==> config.mk <==
export PLATFORM = asap7
export DESIGN_NAME = serial_adder_subtractor
export DESIGN_NICKNAME = d
export VERILOG_FILES = /design/src/rtl/serial_adder_subtractor.sv
export SDC_FILE = /design/constraint.sdc
export NUM_CORES = 1
export LEC_CHECK = 0
export BUFFER_PORTS_ARGS = -buffer_cell BUFx2_ASAP7_75t_R
export CORE_MARGIN = 1.5
export CORE_UTILIZATION = 40
export CORNER = WC
export DETAILED_ROUTE_END_ITERATION = 10
export PLACE_DENSITY_LB_ADDON = 0.05
export SLEW_MARGIN = 20
export SYNTH_ARGS = -nofsm -noshare
export SYNTH_HDL_FRONTEND = slang
export SYNTH_SLANG_ARGS = --single-unit
==> constraint.sdc <==
# times in ps, capacitances in fF
create_clock -name clk -period 390 [get_ports clk]
set_clock_uncertainty 5 [all_clocks]
set_input_delay 58.5 -clock clk [delete_from_list [all_inputs] [get_ports clk]]
set_output_delay 58.5 -clock clk [all_outputs]
set_load 2 [all_outputs]
==> src/rtl/serial_adder_subtractor.sv <==
// Bit-serial LSB-first adder/subtractor: one full-adder slice plus a carry flop,
// WIDTH clocks per operation, results held in output registers until the next completion.
module serial_adder_subtractor #(
  parameter int WIDTH = 4
) (
  input  logic             clk,
  input  logic             rst_n,
  input  logic             start,
  input  logic [WIDTH-1:0] A,
  input  logic [WIDTH-1:0] B,
  input  logic             mode,
  output logic             busy,
  output logic             done,
  output logic [WIDTH-1:0] sum,
  output logic             carry,
  output logic             overflow
);

  localparam logic [0:0] S_IDLE  = 1'b0;
  localparam logic [0:0] S_SHIFT = 1'b1;
  localparam int         CNT_W   = (WIDTH > 2) ? $clog2(WIDTH) : 1;

  logic [0:0]       r_state;
  logic [WIDTH-1:0] r_a;
  logic [WIDTH-1:0] r_b;
  logic [WIDTH-1:0] r_ws;
  logic             r_c;
  logic [CNT_W-1:0] r_cnt;
  logic [WIDTH-1:0] r_sum;
  logic             r_carry;
  logic             r_ovf;
  logic             r_done;

  logic             w_s;
  logic             w_cout;
  logic             w_last;
  logic [WIDTH-1:0] w_ws_next;

  assign w_s       = r_a[0] ^ r_b[0] ^ r_c;
  assign w_cout    = (r_a[0] & r_b[0]) | (r_c & (r_a[0] ^ r_b[0]));
  assign w_last    = (r_cnt == CNT_W'(WIDTH - 1));
  assign w_ws_next = {w_s, r_ws[WIDTH-1:1]};

  always_ff @(posedge clk or negedge rst_n) begin
    if (!rst_n) begin
      r_state <= S_IDLE;
      r_a     <= '0;
      r_b     <= '0;
      r_ws    <= '0;
      r_c     <= 1'b0;
      r_cnt   <= '0;
      r_sum   <= '0;
      r_carry <= 1'b0;
      r_ovf   <= 1'b0;
      r_done  <= 1'b0;
    end else begin
      r_done <= 1'b0;
      case (r_state)
        S_IDLE: begin
          if (start) begin
            // Subtract is A + ~B + 1: invert B on load and seed the carry with mode
            r_a     <= A;
            r_b     <= B ^ {WIDTH{mode}};
            r_c     <= mode;
            r_cnt   <= '0;
            r_ws    <= '0;
            r_state <= S_SHIFT;
          end
        end
        S_SHIFT: begin
          r_c   <= w_cout;
          r_a   <= {1'b0, r_a[WIDTH-1:1]};
          r_b   <= {1'b0, r_b[WIDTH-1:1]};
          r_ws  <= w_ws_next;
          r_cnt <= r_cnt + 1'b1;
          if (w_last) begin
            // r_c here is the carry into the MSB, so overflow needs no extra flop
            r_sum   <= w_ws_next;
            r_carry <= w_cout;
            r_ovf   <= w_cout ^ r_c;
            r_done  <= 1'b1;
            r_state <= S_IDLE;
          end
        end
        default: r_state <= S_IDLE;
      endcase
    end
  end

  assign busy     = (r_state == S_SHIFT);
  assign done     = r_done;
  assign sum      = r_sum;
  assign carry    = r_carry;
  assign overflow = r_ovf;

endmodule

==> flow_metrics.env, run 1 <==
export IMPL_cp_max_fo=3
export IMPL_first_pass_iters=2
export IMPL_hold_path_class="primary input to asynchronous set/reset pin"
export IMPL_clkLatencyLatePin_ps=72
export IMPL_critPathArrivalTime_ps=396
export IMPL_fin_ws_ps=42.25
export IMPL_track_usage_pct=4.125
export IMPL_yosysUniqueCellTypes=22
export IMPL_crit_path_max_incr_delay_ps=113
export IMPL_vias=1032
export IMPL_grt_pass1_wl_microns=468
export IMPL_drtIter0Drc=22
export IMPL_htree_levels=1
export IMPL_crit_family="adder cells"
export IMPL_overflow=0
export IMPL_ys_warn_count=1
export IMPL_use_m4_pct=1.164
export IMPL_path_buf_inv=1
export IMPL_pre_cts_ws_ps=45.10
export IMPL_rsz0062_at_grt="no"
export IMPL_drive_above_1_share_pct=40.28
export IMPL_power_density_mw_per_mm2=12210
export IMPL_max_freq_ghz=2.876
export IMPL_synthArstFlopShare_pct=100.0
export IMPL_slew_limit_headroom_pct=53.13
export IMPL_cts_tree="built"
export IMPL_ys_seq_area_share_pct=51.25
export IMPL_wl_microns=276
export IMPL_synth_top_area_cell="DFFASRHQNx1"
export IMPL_synth_common_cells="22 x DFFASRHQNx1, 15 x INVx1, 14 x NAND2x1"
export IMPL_hold_viol_final=0
export IMPL_cp_slowest_cell="FAx1"
export IMPL_grt_use_m3_pct=8.307
export IMPL_dieArea_sq_um=87.93
export IMPL_num_antenna_cells=0
export IMPL_layout_nets=158
export IMPL_fin_tns_setup_ps=0
export IMPL_p_total_uw=242.3
export IMPL_portBuffers=19
export IMPL_m2_usage_pct=8.754
export IMPL_dp_hpwl_microns=204.6
export IMPL_gp_congestion=0.4856
export IMPL_ioPinCount=20
export IMPL_worst_pin_slew_ps=150.0
export IMPL_fp_dieH_microns=9.377
export IMPL_syn_area_sq_um=16.27
export IMPL_maxCapViolCount=0
export IMPL_design_area_sq_um=19.84
export IMPL_finalSetupViolCount=0
export IMPL_status="complete, no violations"
export IMPL_ir_drop_mv=3.404
export IMPL_layout_min_cycle_time_ps=347.7
export IMPL_crit_start="r_c$_DFFE_PN0P_"
export IMPL_cp_start_kind="register"
export IMPL_worstPathCellList="INVx1 > FAx1 > NAND2x1 > OA21x2"
export IMPL_viasPerCell=5.432
export IMPL_cts_inserted_buffers=3
export IMPL_synthCells=101
export IMPL_area_growth_pct=21.96
export IMPL_route_detailed_drc=0
export IMPL_clk_pin_slew_ps=62
export IMPL_coreArea_sq_um=39.23
export IMPL_synth_top_area_share_pct=51.25
export IMPL_avgSynthCellArea_sq_um=0.1611
export IMPL_die_w_microns=9.377
export IMPL_grt_busiest_layer="M2"
export IMPL_clock_sink_count=22
export IMPL_clk_path_buf_depth=2
export IMPL_critPathKind="register to register"
export IMPL_finalMaxSlewViolations=0
export IMPL_cts_root_buf="BUFx2"
export IMPL_synth_ff_latch_count=22
export IMPL_place_area_sq_um=19.39
export IMPL_worstPathRequired_ps=438
export IMPL_endpoint_kind="register"
export IMPL_drtAntennaViolNets=0
export IMPL_initial_core_util_pct=41.47
export IMPL_grt_pass1_vias=1023
export IMPL_yosysMostFrequentCell="DFFASRHQNx1"
export IMPL_post_route_period_util_pct=89.17
export IMPL_critical_path_reg2reg_startpoint="r_c$_DFFE_PN0P_"
export IMPL_p_leak_nw=158.4
export IMPL_ys_flop_type="DFFASRHQNx1"
export IMPL_yosys_top_cells_area="DFFASRHQNx1 51%, NAND2x1 7.5%, OA21x2 6.9%, INVx1 4.0%, XNOR2x2 3.9%"
export IMPL_core_rowCount=23
export IMPL_grt_start_max_net_pins=23
export IMPL_wire_per_inst_microns=1.453
==> placed cells by master, fill, tap and decap left out, types with 2 or more instances in the layout <==
master / Yosys / layout
NAND2x1: 14 / 14
OA211x2: 5 / 5
OR3x1: 3 / 3
OA21x2: 11 / 11
AOI21x1: 4 / 4
TIEHIx1: 1 / 22
OAI21x1: 4 / 4
AND2x2: 2 / 2
INVx1: 15 / 14
DFFASRHQNx1: 22 / 22
INVx2: 1 / 2
XNOR2x2: 4 / 4
AO22x2: 3 / 3
BUFx2: 1 / 27
==> per-stage QoR <==
stage                     instances  hold slack (ps)  util, %
final                           190            14.44    50.58
after global routing            190            15.80    50.58
after CTS                       189            16.29    50.39
after detailed placement        184            78.72    49.42
after global placement          184            75.05    49.42
after floorplan                 122            25.25        -
==> report_power, final <==
group | switching, mW | internal [mW]
Combinational | 0.0575 | 0.0580
Clock | 0.0165 | 0.00716
Sequential | 0.0162 | 0.0868
Total | 0.0901 | 0.152
==> registers in the layout (all words and copies together) (netlist names) <==
signal	cells
done	1
r_a	4
overflow	1
busy	1
carry	1
r_c	1
sum	4
r_b	4
r_cnt	2
r_ws	3
==> final timing paths <==
kind | to | slack [ps] | cells after the start
worst max-delay path | sum[3]$_DFFE_PN0P_ | 42 | 4
worst min-delay path | done$_DFF_PN0_ | 14 | 2
worst max register to register | sum[3]$_DFFE_PN0P_ | 42 | 4
worst min register to register | r_a[1]$_DFFE_PN0P_ | 78 | 1
max in group asynchronous | r_a[1]$_DFFE_PN0P_ | 323 | 2
min in group clk | r_a[3]$_DFFE_PN0P_ | 19 | 2
==> routing by layer <==
metal | share of wire (%) | wire, microns
M4 | 6.2 | 17
M6 | 0 | 0
M3 | 50 | 139
M7 | 0 | 0
M5 | 5.1 | 14
M2 | 38 | 105
==> area by class of cell <==
cell class                 instances  area (sq um)
multi-input combinational         56         6.430
timing repair buffer              24         1.750
fill                             214         19.39
tie                               22        0.9623
clock buffer                       3        0.2187
clock inverter                     1       0.07290
sequential                        22         8.340
tap                               46         1.341
inverter                          16        0.7290
==> logic make-up after synthesis <==
kind of cell	Yosys count	synth area share, %
compound gates	29	20.79
xor+xnor	5	4.928
fa+ha+maj	1	1.254
buf+inv	22	8.961
flops	22	51.25
other cells	1	0.2688
simple gates	21	12.54
==> repair_timing <==
action                     in CTS  in global routing
setup endpoints to repair       1                  1
gates cloned                    0                  0
setup buffers                   0                  1
hold buffers                    1                  0
hold endpoints to repair       22                  0
resized for setup               1                  0
(Power assumes the default switching activity.)
==> inputs of run 2 (changes only) <==
--- a/config.mk
+++ b/config.mk
@@ -10,7 +10,7 @@
 export CORE_UTILIZATION = 40
 export CORNER = WC
 export DETAILED_ROUTE_END_ITERATION = 10
-export PLACE_DENSITY_LB_ADDON = 0.05
+export PLACE_DENSITY = 0.62
 export SLEW_MARGIN = 20
 export SYNTH_ARGS = -nofsm -noshare
 export SYNTH_HDL_FRONTEND = slang
==> run 2 against run 1 <==
Non-clock buffer count up 1. Highest routed layer unchanged. Largest power group unchanged. Critical endpoint is now busy. Sequential power is essentially flat. Fmax down 3.7%. Global-route usage fell by 0.19 points.
==> flow_metrics.env, run 2 (synthesis gave the netlist of run 1 again) <==
export IMPL_clkLatencyLatePin_ps=70
export IMPL_regToRegSetupSlack_ps=34
export IMPL_p_total_uw=240.2
export IMPL_drtIter0Drc=30
export IMPL_fp_dieH_microns=9.377
export IMPL_critical_path_reg2reg_startpoint="r_c$_DFFE_PN0P_"
export IMPL_wire_per_inst_microns=1.384
export IMPL_post_route_period_util_pct=92.62
export IMPL_cts_inserted_buffers=3
export IMPL_wl_microns=263
export IMPL_htree_levels=1
export IMPL_critPathArrivalTime_ps=298
export IMPL_final_cell_mix="27 x BUFx2, 22 x DFFASRHQNx1, 22 x TIEHIx1, 14 x INVx1, 14 x NAND2x1"
export IMPL_portBuffers=19
export IMPL_cp_max_fo=11
export IMPL_fin_tns_setup_ps=0
export IMPL_layout_min_cycle_time_ps=361.2
export IMPL_overflow=0
export IMPL_p_leak_nw=159.3
export IMPL_initial_core_util_pct=41.47
export IMPL_grt_start_max_net_pins=23
export IMPL_dp_hpwl_microns=200.2
export IMPL_vias=1000
export IMPL_worst_r2r_endpoint="sum[3]$_DFFE_PN0P_"
export IMPL_power_density_mw_per_mm2=12100
export IMPL_critPathKind="register to output pin"
export IMPL_rsz0062_at_grt="no"
export IMPL_hold_path_class="primary input to asynchronous set/reset pin"
export IMPL_worstPathRequired_ps=327
export IMPL_clk_pin_slew_ps=56
export IMPL_num_antenna_cells=0
export IMPL_status="complete, no violations"
export IMPL_fillerInstances=228
export IMPL_clk_path_buf_depth=2
export IMPL_whs_ps=17.30
export IMPL_layout_nets=159
export IMPL_seqCellArea_sq_um=8.340
export IMPL_layout_commonest_cell="BUFx2"
export IMPL_ioPinCount=20
export IMPL_maxCapViolCount=0
export IMPL_coreArea_sq_um=39.23
export IMPL_route_detailed_drc=0
export IMPL_grt_busiest_layer="M2"
export IMPL_cp_start_kind="register"
export IMPL_first_pass_iters=2
export IMPL_core_rowCount=23
export IMPL_drtAntennaViolNets=0
export IMPL_cts_tree="built"
export IMPL_multi_input_area_sq_um=6.430
export IMPL_finalMaxSlewViolations=0
export IMPL_viasPerCell=5.263
export IMPL_ir_drop_mv=3.431
export IMPL_use_m4_pct=1.304
export IMPL_area_growth_pct=22.05
export IMPL_track_usage_pct=3.938
export IMPL_r2r_cells=4
export IMPL_max_freq_ghz=2.769
export IMPL_dieArea_sq_um=87.93
export IMPL_endpoint_kind="output pin"
export IMPL_slew_limit_headroom_pct=53.56
export IMPL_hold_viol_final=0
export IMPL_worst_pin_slew_ps=148.6
export IMPL_clock_sink_count=22
export IMPL_drive_above_1_share_pct=40.28
export IMPL_die_w_microns=9.377
export IMPL_grt_pass1_vias=965
export IMPL_grt_use_m3_pct=7.843
export IMPL_m2_usage_pct=8.253
export IMPL_grt_pass1_wl_microns=446
export IMPL_finalSetupViolCount=0
export IMPL_cts_root_buf="BUFx2"
export IMPL_gp_congestion=0.4614
## run 2: changes by cell type in the layout (fill, tap and decap cells not counted)
| cell | before | now |
|---|---|---|
| BUFx3 | 0 | 1 |
| INVx3 | 1 | 0 |
## run 2: area by class of cell
cell class | count | share of cell area [%]
multi-input combinational | 56 | 32.38
sequential | 22 | 42.00
timing repair buffer | 25 | 9.251
clock buffer | 3 | 1.101
tie | 22 | 4.846
inverter | 16 | 3.671
tap | 46 | 6.755
## run 2: how the worst max path moves through the flow
stage                          startpoint                    to  slack, ps  cells after the start
after CTS                  busy$_DFF_PN0_                  busy         12                      2
final                      busy$_DFF_PN0_                  busy         29                      2
after global placement    r_c$_DFFE_PN0P_  overflow$_DFFE_PN0P_         54                      5
after floorplan           r_c$_DFFE_PN0P_  overflow$_DFFE_PN0P_         60                      5
after detailed placement  r_c$_DFFE_PN0P_    sum[3]$_DFFE_PN0P_         42                      4
after global routing      r_c$_DFFE_PN0P_    sum[3]$_DFFE_PN0P_         15                      4
## run 2: stage by stage
| stage | util, % | worst slack, ps | cell area [sq um] | cells |
|---|---|---|---|---|
| after floorplan | - | 60.38 | 17.19 | 122 |
| after global placement | 49.46 | 53.60 | 19.41 | 184 |
| after detailed placement | 49.46 | 41.52 | 19.41 | 184 |
| after CTS | 50.24 | 11.58 | 19.71 | 188 |
| after global routing | 50.61 | 15.04 | 19.86 | 190 |
| final | 50.61 | 28.80 | 19.86 | 190 |
## run 2: worst max-delay path, cell delays in order (launching register included)
cell and delay [ps]:
DFFASRHQNx1 125, INVx2 54, BUFx2 48
## run 2: layer usage
layer,part of all wire (%),routed length (microns)
M7,0,0
M6,0,0
M5,4.9,13
M4,4.9,13
M3,52,138
M2,37,97
## run 2: timing repair
item	CTS	global route
hold buffers	1	0
setup endpoints to repair	1	1
resized for setup	1	0
setup buffers	0	2
hold endpoints to repair	22	0
## run 2: report_power, final
group,leakage [nW],internal (mW),switching [mW]
clock,2.83,0.00625,0.0150
combinational,104,0.0592,0.0568
sequential,52.1,0.0868,0.0161
